`config.mk`:
```
export PLATFORM = ihp-sg13g2
export DESIGN_NAME = sr_cmd_gen_flat
export DESIGN_NICKNAME = d
export VERILOG_FILES = /design/src/rtl/sr_cmd_pkg.sv /design/src/rtl/sr_cmd_gen_if.sv /design/src/rtl/sr_debounce.sv /design/src/rtl/sr_cmd_gen.sv /design/src/flat_wrapper.sv
export SDC_FILE = /design/constraint.sdc
export NUM_CORES = 1
export LEC_CHECK = 0
export ABC_CLOCK_PERIOD_IN_PS = 800
export BUFFER_PORTS_ARGS = -buffer_cell sg13g2_buf_1
export CORE_AREA = 20 20 83 86
export CTS_BUF_LIST = sg13g2_buf_8
export CTS_CLUSTER_SIZE = 5
export DETAILED_ROUTE_END_ITERATION = 12
export DIE_AREA = 0 0 103 106
export PLACE_DENSITY = 0.54
export SLEW_MARGIN = 20
export SYNTH_ARGS = -nofsm -noshare
export SYNTH_HDL_FRONTEND = slang
export SYNTH_HIERARCHICAL = 1
export SYNTH_SLANG_ARGS = --single-unit
```
`constraint.sdc`:
```
create_clock -name clk -period 0.8 [get_ports clk]
set_input_delay 0.16 -clock clk [delete_from_list [all_inputs] [get_ports clk]]
set_output_delay 0.16 -clock clk [all_outputs]
set_load 0.1 [all_outputs]
```
`src/rtl/sr_cmd_pkg.sv`:
```
// Shared constants for the SR command generator: resolver priority codes,
// default debounce length and the debounce counter width helper.
package sr_cmd_pkg;
  localparam int PRIO_NONE        = 0;
  localparam int PRIO_SET         = 1;
  localparam int PRIO_RESET       = 2;
  localparam int DEBOUNCE_DEFAULT = 4;

  function automatic int cnt_width(input int n);
    return $clog2(n + 1);
  endfunction
endpackage

```
`src/rtl/sr_cmd_gen_if.sv`:
```
// Button inputs and command/level outputs of the SR command generator.
interface sr_cmd_gen_if;
  logic btn_s;
  logic btn_r;
  logic s;
  logic r;
  logic conflict;
  logic s_level;
  logic r_level;

  modport master (output btn_s, btn_r, input s, r, conflict, s_level, r_level);
  modport slave  (input btn_s, btn_r, output s, r, conflict, s_level, r_level);
endinterface

```
`src/rtl/sr_debounce.sv`:
```
// One button channel: 2-flop synchroniser, debounce counter, debounced level
// and a look-ahead rise flag that is high in the cycle before level goes 0->1.
module sr_debounce
  import sr_cmd_pkg::*;
#(
  parameter int DEBOUNCE_CYCLES = DEBOUNCE_DEFAULT
) (
  input  logic clk,
  input  logic rst,
  input  logic din,
  output logic level,
  output logic rise
);
  localparam int            CW   = cnt_width(DEBOUNCE_CYCLES);
  localparam logic [CW-1:0] LAST = CW'(DEBOUNCE_CYCLES - 1);

  logic          sync1;
  logic          sync2;
  logic [CW-1:0] cnt;
  logic          flip;

  always_ff @(posedge clk or negedge rst) begin
    if (!rst) begin
      sync1 <= 1'b0;
      sync2 <= 1'b0;
    end else begin
      sync1 <= din;
      sync2 <= sync1;
    end
  end

  // Counter never exceeds LAST: it either clears or flips the level there.
  assign flip = (sync2 != level) && (cnt == LAST);
  assign rise = flip & sync2;

  always_ff @(posedge clk or negedge rst) begin
    if (!rst) begin
      cnt   <= '0;
      level <= 1'b0;
    end else if (sync2 == level) begin
      cnt <= '0;
    end else if (flip) begin
      level <= sync2;
      cnt   <= '0;
    end else begin
      cnt <= cnt + CW'(1);
    end
  end
endmodule

```
`src/rtl/sr_cmd_gen.sv`:
```
// Debounced, edge-detected set/reset command pulses with a registered
// conflict resolver that never lets s and r be high together.
module sr_cmd_gen
  import sr_cmd_pkg::*;
#(
  parameter int DEBOUNCE_CYCLES = DEBOUNCE_DEFAULT,
  parameter int PRIORITY        = PRIO_NONE
) (
  input logic         clk,
  input logic         rst,
  sr_cmd_gen_if.slave bus
);
  logic rise_s;
  logic rise_r;
  logic s_lvl;
  logic r_lvl;
  logic s_nxt;
  logic r_nxt;
  logic s_q;
  logic r_q;
  logic conflict_q;

  sr_debounce #(.DEBOUNCE_CYCLES(DEBOUNCE_CYCLES)) u_deb_s (
    .clk(clk), .rst(rst), .din(bus.btn_s), .level(s_lvl), .rise(rise_s)
  );

  sr_debounce #(.DEBOUNCE_CYCLES(DEBOUNCE_CYCLES)) u_deb_r (
    .clk(clk), .rst(rst), .din(bus.btn_r), .level(r_lvl), .rise(rise_r)
  );

  always_comb begin
    s_nxt = rise_s & ~rise_r;
    r_nxt = rise_r & ~rise_s;
    if (rise_s && rise_r) begin
      s_nxt = (PRIORITY == PRIO_SET);
      r_nxt = (PRIORITY == PRIO_RESET);
    end
  end

  // Registered on the same edge that the debounced levels rise.
  always_ff @(posedge clk or negedge rst) begin
    if (!rst) begin
      s_q        <= 1'b0;
      r_q        <= 1'b0;
      conflict_q <= 1'b0;
    end else begin
      s_q        <= s_nxt;
      r_q        <= r_nxt;
      conflict_q <= rise_s & rise_r;
    end
  end

  assign bus.s        = s_q;
  assign bus.r        = r_q;
  assign bus.conflict = conflict_q;
  assign bus.s_level  = s_lvl;
  assign bus.r_level  = r_lvl;
endmodule

```
`src/flat_wrapper.sv`:
```
// flat-port wrapper written by rule: the top's interface ports become plain ports
module sr_cmd_gen_flat import sr_cmd_pkg::*;
#(
  parameter int DEBOUNCE_CYCLES = DEBOUNCE_DEFAULT,
  parameter int PRIORITY        = PRIO_NONE
)
  (clk, rst, bus_btn_s, bus_btn_r, bus_s, bus_r, bus_conflict, bus_s_level, bus_r_level);
  sr_cmd_gen_if bus_i ();
  input logic clk;
  input logic rst;
  input wire logic [$bits(bus_i.btn_s)-1:0] bus_btn_s;
  input wire logic [$bits(bus_i.btn_r)-1:0] bus_btn_r;
  output wire logic [$bits(bus_i.s)-1:0] bus_s;
  output wire logic [$bits(bus_i.r)-1:0] bus_r;
  output wire logic [$bits(bus_i.conflict)-1:0] bus_conflict;
  output wire logic [$bits(bus_i.s_level)-1:0] bus_s_level;
  output wire logic [$bits(bus_i.r_level)-1:0] bus_r_level;
  assign bus_i.btn_s = bus_btn_s;
  assign bus_i.btn_r = bus_btn_r;
  assign bus_s = bus_i.s;
  assign bus_r = bus_i.r;
  assign bus_conflict = bus_i.conflict;
  assign bus_s_level = bus_i.s_level;
  assign bus_r_level = bus_i.r_level;
  sr_cmd_gen #(.DEBOUNCE_CYCLES(DEBOUNCE_CYCLES), .PRIORITY(PRIORITY)) u_core (.clk(clk), .rst(rst), .bus(bus_i));
endmodule
```
Word level (Yosys, flattened, before mapping)
Cells that the tools add are included.
{"block": "op_classes", "add_sub_neg": 2, "n_eq_ne": 6, "muxes": 6, "bitwise_logic": 9, "reduce_logical": 5}
{"operator": "$mux 3", "n": 4}
{"operator": "$add 3x1->3 const B", "n": 2}
{"operator": "$eq 3x2->1 const B", "n": 2}
{"operator": "$and 1x1->1", "n": 5}
{"operator": "$not 1->1", "n": 4}
{"operator": "$reduce_and 2->1", "n": 2}
{"operator": "$logic_and 1x1->1", "n": 3}
{"operator": "$eq 1x1->1", "n": 2}
{"operator": "$mux 1", "n": 2}
{"operator": "$ne 1x1->1", "n": 2}
{"block": "word_totals", "reg_bits": 15, "out_inout_bits": 5, "elab_cells": 39}

Logic depth before layout (Yosys ltp)
Gate-level depths: netlist (run 1).
{"block": "logic_depth", "ltp_word": 6, "ltp_mapped": 3, "mapped_depth_nobuf": 3}

Modules after synthesis
The synthesis (run 1) kept the hierarchy.
{"mod": "sr_debounce", "instances": 2, "cells_per_inst": 17, "area_per_inst_um2": 406.4, "seq_area_each_um2": 293.9}
{"mod": "sr_cmd_gen", "instances": 1, "cells_per_inst": 6, "area_per_inst_um2": 174.2, "seq_area_each_um2": 147.0}

Worst setup path after synthesis (run 1)
OpenSTA, ideal clock, no wires.
{"block": "synth_path", "kind": "reg-to-reg", "start": "reg u_core.u_deb_r.level", "end": "reg u_core.u_deb_r.cnt[2]", "arrival_time_ns": 0.735, "slack_ns": -0.066, "path_stages_with_launch": 3, "n_path_buf": 0, "synth_period_minus_slack_ns": 0.866, "cell_sequence": "dfrbpq_1 > xnor2_1 > nor3_1"}
{"block": "synth_between", "elab_chain_cells": 4, "word_cells_on_any_way": 5}
{"item": "start: declaration", "line": "sr_debounce.sv:11", "rtl": "output logic level,"}
{"item": "start signal: assignment", "line": "sr_debounce.sv:43", "rtl": "level <= sync2;"}
{"item": "$ne 1x1->1", "line": "sr_debounce.sv:33", "rtl": "assign flip = (sync2 != level) && (cnt == LAST);"}
{"item": "$logic_and 1x1->1", "line": "sr_debounce.sv:33"}
{"item": "$mux 3", "line": "sr_debounce.sv:42", "rtl": "end else if (flip) begin"}
{"item": "$mux 3 (*)", "line": "sr_debounce.sv:40", "rtl": "end else if (sync2 == level) begin"}
{"item": "end signal: assignment", "line": "sr_debounce.sv:46", "rtl": "cnt <= cnt + CW'(1);"}
{"item": "end: declaration", "line": "sr_debounce.sv:19", "rtl": "logic [CW-1:0] cnt;"}
Mark *: on every way between the ends. The rest lies on a longest branch, timed or not.
A chain may end at the register's enable or synchronous reset.

Worst setup path in the final report (run 1)
{"block": "layout_path", "start": "reg u_core.u_deb_r.cnt[0]", "end": "reg u_core.r_q (netlist: u_core/bus.r)"}
{"block": "layout_between", "elab_chain_cells": 5, "word_cells_on_any_way": 6}
{"item": "$eq 3x2->1 (*)", "line": "sr_debounce.sv:33"}
{"item": "$logic_and 1x1->1 (*)", "line": "sr_debounce.sv:33"}
{"item": "$and 1x1->1 (*)", "line": "sr_debounce.sv:34", "rtl": "assign rise = flip & sync2;"}
{"item": "net u_core.rise_r", "line": "sr_cmd_gen.sv:14", "rtl": "logic rise_r;"}
{"item": "$and 1x1->1 / $logic_and 1x1->1 (equally long branches)", "line": "sr_cmd_gen.sv:33, sr_cmd_gen.sv:34"}
{"item": "$mux 1 (*)", "line": "sr_cmd_gen.sv:34", "rtl": "if (rise_s && rise_r) begin"}
{"item": "net u_core.r_nxt", "line": "sr_cmd_gen.sv:18", "rtl": "logic r_nxt;"}
{"item": "end signal: assignment", "line": "sr_cmd_gen.sv:48", "rtl": "r_q <= r_nxt;"}
{"item": "end: declaration", "line": "sr_cmd_gen.sv:20", "rtl": "logic r_q;"}
Mark *: on every way through the listed nets, which the timed path passes. The rest lies on a longest branch.

==> results of run 1 <==
## cell usage after synthesis
master    instances  area share (%)
mux2_1            2             3.7
dfrbpq_1         15              74
xnor2_1           4             5.9
nor2_1            4             2.9
nor2b_1           2             1.8
and2_1            3             2.8
inv_1             4             2.2
nor3_1            4             3.7
nand3b_1          2             2.6
## final timing paths
kind                                  startpoint               endpoint  slack (ps)  depth (start not counted)
max                        u_core/u_deb_r/cnt[0]           u_core/bus.r          90                          3
min                                    bus_btn_r   u_core/u_deb_r/sync1         110                          1
max reg2reg                u_core/u_deb_r/cnt[0]           u_core/bus.r          90                          3
min reg2reg                 u_core/u_deb_s/sync1   u_core/u_deb_s/sync2         190                          0
max in group asynchronous                    rst   u_core/u_deb_s/level         360                          2
min in group asynchronous                    rst  u_core/u_deb_r/cnt[0]         350                          2
## metal layers
metal | vias to the layer above | track usage [%] | routed length, um
Metal1 | 177 | - | -
Metal2 | 117 | 3.95 | 543
Metal3 | 2 | 3.32 | 592
Metal4 | 0 | 0 | 3
Metal5 | - | 0 | 0
## worst max-delay path: stages, from the launching register on
cell	delay, ps
dfrbpq_1	210
nand3b_1	150
nor3_2	120
nor2b_1	120
## report_power, final
group	switching, mW	internal, mW
clock network	0.205	0.470
logic	0.299	0.167
registers	0.0780	1.22
## stage by stage
step | std cells | area [um^2]
after floorplan | 40 | 991
after global placement | 51 | 1110
after detailed placement | 51 | 1110
after CTS | 59 | 1240
after global routing | 59 | 1260
final | 59 | 1260
## state kept, by name, summed over array words and instances (netlist names)
name and cells:
u_core/u_deb_s/sync2 1, u_core/bus.s 1, u_core/bus.r 1, u_core/bus.conflict 1
u_core/u_deb_r/sync1 1, u_core/u_deb_r/sync2 1, u_core/u_deb_s/cnt 3, u_core/u_deb_r/level 1
u_core/u_deb_r/cnt 3, u_core/u_deb_s/level 1, u_core/u_deb_s/sync1 1
## area by class of cell
| type | instances | area, um^2 |
|---|---|---|
| fillers | 241 | 2520 |
| clock buffers | 5 | 118 |
| multi-input cells | 21 | 245 |
| clock inverters | 3 | 16.3 |
| repair buffers | 11 | 118 |
| flip-flops and latches | 15 | 738 |
| inverters | 4 | 21.8 |
## kinds of logic (layout without fill, tap and decap cells)
group	after synthesis	after routing	share of synthesized area, %
buf+inv	4	23	2.21
flops	15	15	74.4
simple gates	15	15	13.8
mux	2	2	3.68
xor+xnor	4	4	5.88
## what timing repair did
item,in CTS,in global routing
endpoints found under the setup margin,0,3
resized for setup,0,2
setup buffers,0,0
hold buffers,0,0
==> results.sh, run 1 <==
export IMPL_grt_pass1_vias=332
export IMPL_finalSetupViolCount=0
export IMPL_fin_crit_sh_pct=88.7
export IMPL_drt_iter0_markers=8
export IMPL_power_density_mw_per_mm2=1940
export IMPL_grt_max_degree=9
export IMPL_n_antenna_cell=0
export IMPL_yosysSeqAreaShare_pct=74.4
export IMPL_final_cell_mix="dfrbpq_1 (13), inv_1 (7), buf_8 (5), buf_1 (5), buf_4 (5)"
export IMPL_startpoint_type="flop"
export IMPL_post_route_drc_count=0
export IMPL_final_min_clock_period_ps=710
export IMPL_dieArea_mm2=0.0109
export IMPL_initial_core_util_pct=26.2
export IMPL_finalMaxSlewViolations=0
export IMPL_grt_overflow=0
export IMPL_yosys_warnings=6
export IMPL_gp_congestion=0.486
export IMPL_clk_latency_ps=130
export IMPL_cp_required_ps=810
export IMPL_cp_max_fo=4
export IMPL_fanout_violations=0
export IMPL_pre_cts_ws_ps=39.3
export IMPL_fin_ws_ps=90.0
export IMPL_ys_ff_latch=15
export IMPL_syn_inst=40
export IMPL_worst_setup_path_type="flop to flop"
export IMPL_path_clk_slew_ps=20
export IMPL_synth_area_um2=987
export IMPL_track_usage_pct=1.80
export IMPL_slew_headroom_pct=92.2
export IMPL_cts_buffers=5
export IMPL_core_area_mm2=0.00377
export IMPL_cap_violations=0
export IMPL_nNetsFinal=62
export IMPL_outcome="finished clean"
export IMPL_post_drt_wl_per_cell_um=19.3
export IMPL_cts_tree="built"
export IMPL_port_buffers=8
export IMPL_hold_class="input port to flop"
export IMPL_wl_mm=1.14
export IMPL_whs_ps=105
export IMPL_h_tree_depth=2
export IMPL_cp_arrival_ps=720
export IMPL_postRouteAntennaNets=0
export IMPL_rsz0062_at_grt="false"
export IMPL_core_rowCount=16
export IMPL_skew_ps=1.60
export IMPL_cp_end_kind="flop"
export IMPL_synth_cell_types=9
export IMPL_clk_path_buf_depth=2
export IMPL_via_per_inst=5.02
export IMPL_final_util_pct=33.3
export IMPL_synth_fp_nets=44
export IMPL_fp_dieH_um=106
export IMPL_cts_sinks=15
export IMPL_grt_pass1_wl_mm=1.94
export IMPL_place_hpwl_um=891
export IMPL_worst_pin_slew_ps=195
export IMPL_total_power_mw=2.44
export IMPL_p_leak_nw=166
export IMPL_root_buffer="buf_8"
export IMPL_synth_area_per_cell_um2=24.7
export IMPL_antenna_found_initial=0
export IMPL_peakVddDrop_uv=3860
export IMPL_taps=0
export IMPL_vias=296
export IMPL_die_x_um=103
export IMPL_finalSetupTns_ps=0
export IMPL_area_growth_pct=27.4
export IMPL_clock_fmax_mhz=1410
export IMPL_ios=9
export IMPL_firstDrtPassIters=4
export IMPL_final_hold_violation_count=0
export IMPL_layout_drive_gt1_share_pct=25.4
export IMPL_final_common_cell="dfrbpq_1"
Power figures use the tool's default switching activity.
==> run 2, diff against run 1 <==
- ABC_CLOCK_PERIOD_IN_PS: 800 -> 900
- PLACE_DENSITY: 0.54 -> 0.53
- SYNTH_HIERARCHICAL: 1 -> unset
- clock period: 0.8 -> 0.9 ns (I/O delays scaled with it)
==> results.sh, run 2 <==
export IMPL_wl_mm=1.16
export IMPL_crit_slowest_cell="dfrbpq_1"
export IMPL_synth_xor_area_share_pct=5.84
export IMPL_layout_drive_gt1_share_pct=26.8
export IMPL_yosysMostFrequentCell="dfrbpq_1"
export IMPL_synthMuxAreaShare_pct=3.83
export IMPL_cp_slowest_stage_delay_ps=210
export IMPL_fp_dieH_um=106
export IMPL_regArea_um2=735
export IMPL_core_area_mm2=0.00377
export IMPL_peakVddDrop_uv=6190
export IMPL_n_fill_cell=244
export IMPL_cp_arrival_ps=540
export IMPL_synthTopCellsByCount="dfrbpq_1 (15), nor2_1 (9), xnor2_1 (4)"
export IMPL_h_tree_depth=2
export IMPL_final_cell_mix="dfrbpq_1 (15), nor2_1 (9), buf_8 (5), buf_1 (5), buf_4 (5)"
export IMPL_synth_area_um2=994
export IMPL_synth_comb_area_leader="simple AND/OR/NAND/NOR gates"
export IMPL_cap_violations=0
export IMPL_finalSetupTns_ps=0
export IMPL_finalMaxSlewViolations=0
export IMPL_top_regs="u_core.u_deb_r.cnt: 3 flops, u_core.u_deb_s.cnt: 3 flops"
export IMPL_initial_core_util_pct=26.3
export IMPL_dp_cells=50
export IMPL_startpoint_type="flop"
export IMPL_n_antenna_cell=0
export IMPL_cts_hold_buffers_added=0
export IMPL_fin_crit_sh_pct=80.1
export IMPL_ios=9
export IMPL_final_util_pct=32.5
export IMPL_clock_fmax_mhz=1390
export IMPL_synthFlopType="dfrbpq_1"
export IMPL_grt_pass1_wl_mm=2.04
export IMPL_crit_buf_inv=1
export IMPL_clk_latency_ps=130
export IMPL_synth_cell_types=10
export IMPL_firstDrtPassIters=2
export IMPL_cts_sinks=15
export IMPL_cp_top_family="flip-flops"
export IMPL_synthTopCellsByArea="dfrbpq_1 (74%), nor2_1 (6.6%), xnor2_1 (5.8%)"
export IMPL_finalSetupViolCount=0
export IMPL_track_usage_pct=1.99
export IMPL_taps=0
export IMPL_post_route_drc_count=0
export IMPL_gp_congestion=0.484
export IMPL_synth_top_area_share_pct=73.9
export IMPL_hold_class="input port to flop"
export IMPL_path_cells="buf_4"
export IMPL_slew_headroom_pct=93.3
export IMPL_cts_resized=0
export IMPL_final_hold_violation_count=0
export IMPL_cp_end_kind="primary output"
export IMPL_die_x_um=103
export IMPL_via_per_inst=5.32
export IMPL_nNetsFinal=61
export IMPL_total_power_mw=2.14
export IMPL_post_drt_wl_per_cell_um=20.8
export IMPL_vias=298
export IMPL_yosys_area_top_type="dfrbpq_1"
export IMPL_fanout_violations=0
export IMPL_path_clk_slew_ps=20
export IMPL_multi_input_area_um2=245
export IMPL_syn_inst=40
export IMPL_area_growth_pct=23.4
export IMPL_synth_area_per_cell_um2=24.9
export IMPL_port_buffers=8
export IMPL_worst_pin_slew_ps=168
export IMPL_final_min_clock_period_ps=721
export IMPL_grt_max_degree=7
export IMPL_cp_max_fo=4
export IMPL_postRouteAntennaNets=0
export IMPL_outcome="finished clean"
export IMPL_layout_cells_non_filler=56
export IMPL_cp_required_ps=720
export IMPL_drt_iter0_markers=10
export IMPL_power_density_mw_per_mm2=1740
export IMPL_grt_pass1_vias=337
export IMPL_grt_overflow=0
export IMPL_skew_ps=0.495
export IMPL_yosys_warnings=1
export IMPL_ys_ff_latch=15
export IMPL_place_hpwl_um=865
export IMPL_cts_buffers=5
export IMPL_final_common_cell="dfrbpq_1"
export IMPL_post_cts_setup_buffer_count=0
export IMPL_rsz0062_at_grt="false"
export IMPL_core_rowCount=16
export IMPL_synth_fp_nets=44
export IMPL_root_buffer="buf_8"
export IMPL_synth_simple_gate_area_share_pct=15.0
export IMPL_cts_tree="built"
export IMPL_clk_path_buf_depth=2
export IMPL_yosysSeqAreaShare_pct=73.9
export IMPL_placed_cell_area_mm2=0.00110
export IMPL_worst_setup_path_type="flop to primary output"
export IMPL_synth_compound_area_share_pct=0
export IMPL_stdcell_area_mm2=0.00123
export IMPL_dieArea_mm2=0.0109
export IMPL_antenna_found_initial=0
export IMPL_p_leak_nw=167
## run 2: worst paths after layout
| check | start | endpoint | slack, ps | cells past startpoint |
|---|---|---|---|---|
| hold / removal | bus_btn_r | u_core.u_deb_r.sync1 | 120 | 1 |
| hold reg to reg | u_core.u_deb_s.sync1 | u_core.u_deb_s.sync2 | 190 | 0 |
| setup / recovery | u_core.u_deb_r.level | bus_r_level | 180 | 1 |
| max in group asynchronous | rst | u_core.u_deb_r.cnt[0] | 370 | 2 |
| min in group asynchronous | rst | u_core.u_deb_s.cnt[2] | 290 | 1 |
| setup reg to reg | u_core.u_deb_r.cnt[0] | u_core.u_deb_r.level | 240 | 3 |
## run 2: cell families after synthesis
logic type,after synthesis
buffers and inverters,2
flip-flops,15
AND/OR/NAND/NOR,17
multiplexers,2
XOR/XNOR,4
## run 2: where the power goes
| group | switching [mW] | total, mW | internal, mW |
|---|---|---|---|
| clock | 0.173 | 0.584 | 0.410 |
| sequential | 0.0737 | 1.15 | 1.08 |
| combinational | 0.257 | 0.402 | 0.145 |
## run 2: layer usage
layer | GRT usage [%] | share of wire [%] | vias up | wire length (um)
Metal4 | 0 | 0 | 0 | 0
Metal1 | - | - | 172 | -
Metal5 | 0 | 0 | - | 0
Metal2 | 4.87 | 49 | 126 | 572
Metal3 | 3.32 | 51 | 0 | 592
## run 2: final cells by class
type / count / area share, %
clock buffers: 5 / 9.62
clock inverters: 1 / 0.444
inverters: 2 / 1.18
multi-input cells: 23 / 20.0
flip-flops and latches: 15 / 59.9
repair buffers: 10 / 8.88
## run 2: per-stage QoR
stage | hold slack [ps] | setup slack, ps
after CTS | 120 | 168
after global placement | 184 | 215
after global routing | 118 | 142
final | 124 | 179
after floorplan | 184 | 8.04
after detailed placement | 184 | 218
==> run 3, diff against run 2 <==
- ABC_CLOCK_PERIOD_IN_PS: 900 -> 800
- clock period: 0.9 -> 0.8 ns (I/O delays scaled with it)
==> results.sh, run 3 (synthesized netlist as in run 2, its figures left out) <==
export IMPL_outcome="finished clean"
export IMPL_crit_slowest_cell="dfrbpq_1"
export IMPL_fanout_violations=0
export IMPL_placed_cell_area_mm2=0.00111
export IMPL_drt_iter0_markers=23
export IMPL_firstDrtPassIters=2
export IMPL_path_clk_slew_ps=20
export IMPL_final_hold_violation_count=0
export IMPL_port_buffers=8
export IMPL_p_int_mw=1.86
export IMPL_final_min_clock_period_ps=670
export IMPL_area_growth_pct=25.0
export IMPL_ios=9
export IMPL_cts_resized=0
export IMPL_grt_pass1_wl_mm=2.15
export IMPL_peakVddDrop_uv=11400
export IMPL_cp_max_fo=3
export IMPL_vias=304
export IMPL_cp_slowest_stage_delay_ps=210
export IMPL_n_fill_cell=249
export IMPL_fin_crit_sh_pct=83.8
export IMPL_core_area_mm2=0.00377
export IMPL_path_cells="nand2_2 > nor2_1 > mux2_2"
export IMPL_die_x_um=103
export IMPL_post_drt_wl_per_cell_um=21.3
export IMPL_swShare_pct=23.9
export IMPL_seqPwrFrac_pct=53.5
export IMPL_antenna_found_initial=0
export IMPL_clock_fmax_mhz=1490
export IMPL_worst_setup_path_type="flop to flop"
export IMPL_grt_max_degree=7
export IMPL_dp_cells=50
export IMPL_postRouteAntennaNets=0
export IMPL_finalSetupViolCount=0
export IMPL_clk_path_buf_depth=2
export IMPL_p_sw_mw=0.585
export IMPL_stdcell_area_mm2=0.00124
export IMPL_final_common_cell="dfrbpq_1"
export IMPL_fp_dieH_um=106
export IMPL_via_per_inst=5.24
export IMPL_cp_arrival_ps=680
export IMPL_core_rowCount=16
export IMPL_grt_pass1_vias=351
export IMPL_clk_latency_ps=140
export IMPL_cts_hold_buffers_added=0
export IMPL_top_regs="u_core.u_deb_r.cnt: 3 flops, u_core.u_deb_s.cnt: 3 flops"
export IMPL_root_buffer="buf_8"
export IMPL_grt_overflow=0
export IMPL_n_antenna_cell=0
export IMPL_final_cell_mix="dfrbpq_1 (13), nor2_1 (9), buf_8 (5), buf_4 (5)"
export IMPL_place_hpwl_um=928
export IMPL_gp_congestion=0.485
export IMPL_p_leak_nw=165
export IMPL_cts_sinks=15
export IMPL_finalSetupTns_ps=0
export IMPL_layout_drive_gt1_share_pct=31.0
export IMPL_h_tree_depth=2
export IMPL_worst_pin_slew_ps=142
export IMPL_cts_tree="built"
export IMPL_taps=0
export IMPL_wl_mm=1.24
export IMPL_post_cts_setup_buffer_count=0
export IMPL_finalMaxSlewViolations=0
export IMPL_power_density_mw_per_mm2=1970
export IMPL_initial_core_util_pct=26.3
export IMPL_post_route_drc_count=0
export IMPL_clkPwrFrac_pct=27.8
export IMPL_cp_required_ps=810
export IMPL_rsz0062_at_grt="false"
export IMPL_nNetsFinal=61
export IMPL_hold_class="input port to flop"
export IMPL_skew_ps=2.16
export IMPL_cap_violations=0
export IMPL_cts_buffers=5
export IMPL_cp_end_kind="flop"
export IMPL_dieArea_mm2=0.0109
export IMPL_track_usage_pct=2.03
export IMPL_slew_headroom_pct=94.4
export IMPL_startpoint_type="flop"
export IMPL_multi_input_area_um2=245
export IMPL_pwr_share_comb_pct=18.7
export IMPL_layout_cells_non_filler=58
export IMPL_regArea_um2=738
-- run 3: cell count changes in the layout (fill, tap and decap cells not counted), sizes merged --
cell / change
inv: +2
-- run 3: worst paths after layout --
path | startpoint | to | slack (ps) | cells past startpoint
min in group asynchronous | rst | u_core.u_deb_s.sync1 | 300 | 1
min reg2reg | u_core.u_deb_r.sync1 | u_core.u_deb_r.sync2 | 190 | 0
max reg2reg | u_core.u_deb_r.cnt[0] | u_core.u_deb_r.level | 130 | 3
max | u_core.u_deb_r.cnt[0] | u_core.u_deb_r.level | 130 | 3
min | bus_btn_s | u_core.u_deb_s.sync1 | 110 | 1
max in group asynchronous | rst | u_core.u_deb_r.cnt[2] | 300 | 2
-- run 3: power by group through the flow --
stage | registers, mW | logic, mW | clock network, mW
floorplan | 1.50 | 0.151 | 0
global placement | 1.31 | 0.458 | 0
detailed placement | 1.32 | 0.461 | 0
CTS | 1.31 | 0.465 | 0.694
global route | 1.32 | 0.490 | 0.731
finish | 1.31 | 0.457 | 0.679
-- run 3: layout make-up --
cell class / count / share of cell area, %
Sequential cell: 15 / 59.4
Multi-Input combinational cell: 23 / 19.7
Clock buffer: 5 / 9.49
Timing Repair Buffer: 10 / 8.91
Clock inverter: 3 / 1.31
Inverter: 2 / 1.17
-- run 3: layer usage --
metal,vias to the layer above,GRT usage [%],share of wire [%],wire length [um]
Metal1,174,-,-,-
Metal2,130,4.92,52,643
Metal3,0,3.42,48,595
Metal4,0,0,0,0
Metal5,-,0,0,0
-- run 3: critical path, delay by kind of cell (launching register included) --
kind / cells / cell delay (ps)
and+or+nand+nor: 2 / 150
muxes: 1 / 190
DFF: 1 / 210
-- run 3: stage by stage --
step	util [%]	worst slack (ps)	hold WS, ps	total power [mW]
final	32.9	130	105	2.44
after global routing	32.9	62.6	105	2.54
after CTS	32.9	119	101	2.47
after detailed placement	29.4	137	184	1.78
after global placement	29.4	142	185	1.77
after floorplan	-	58.7	184	1.65
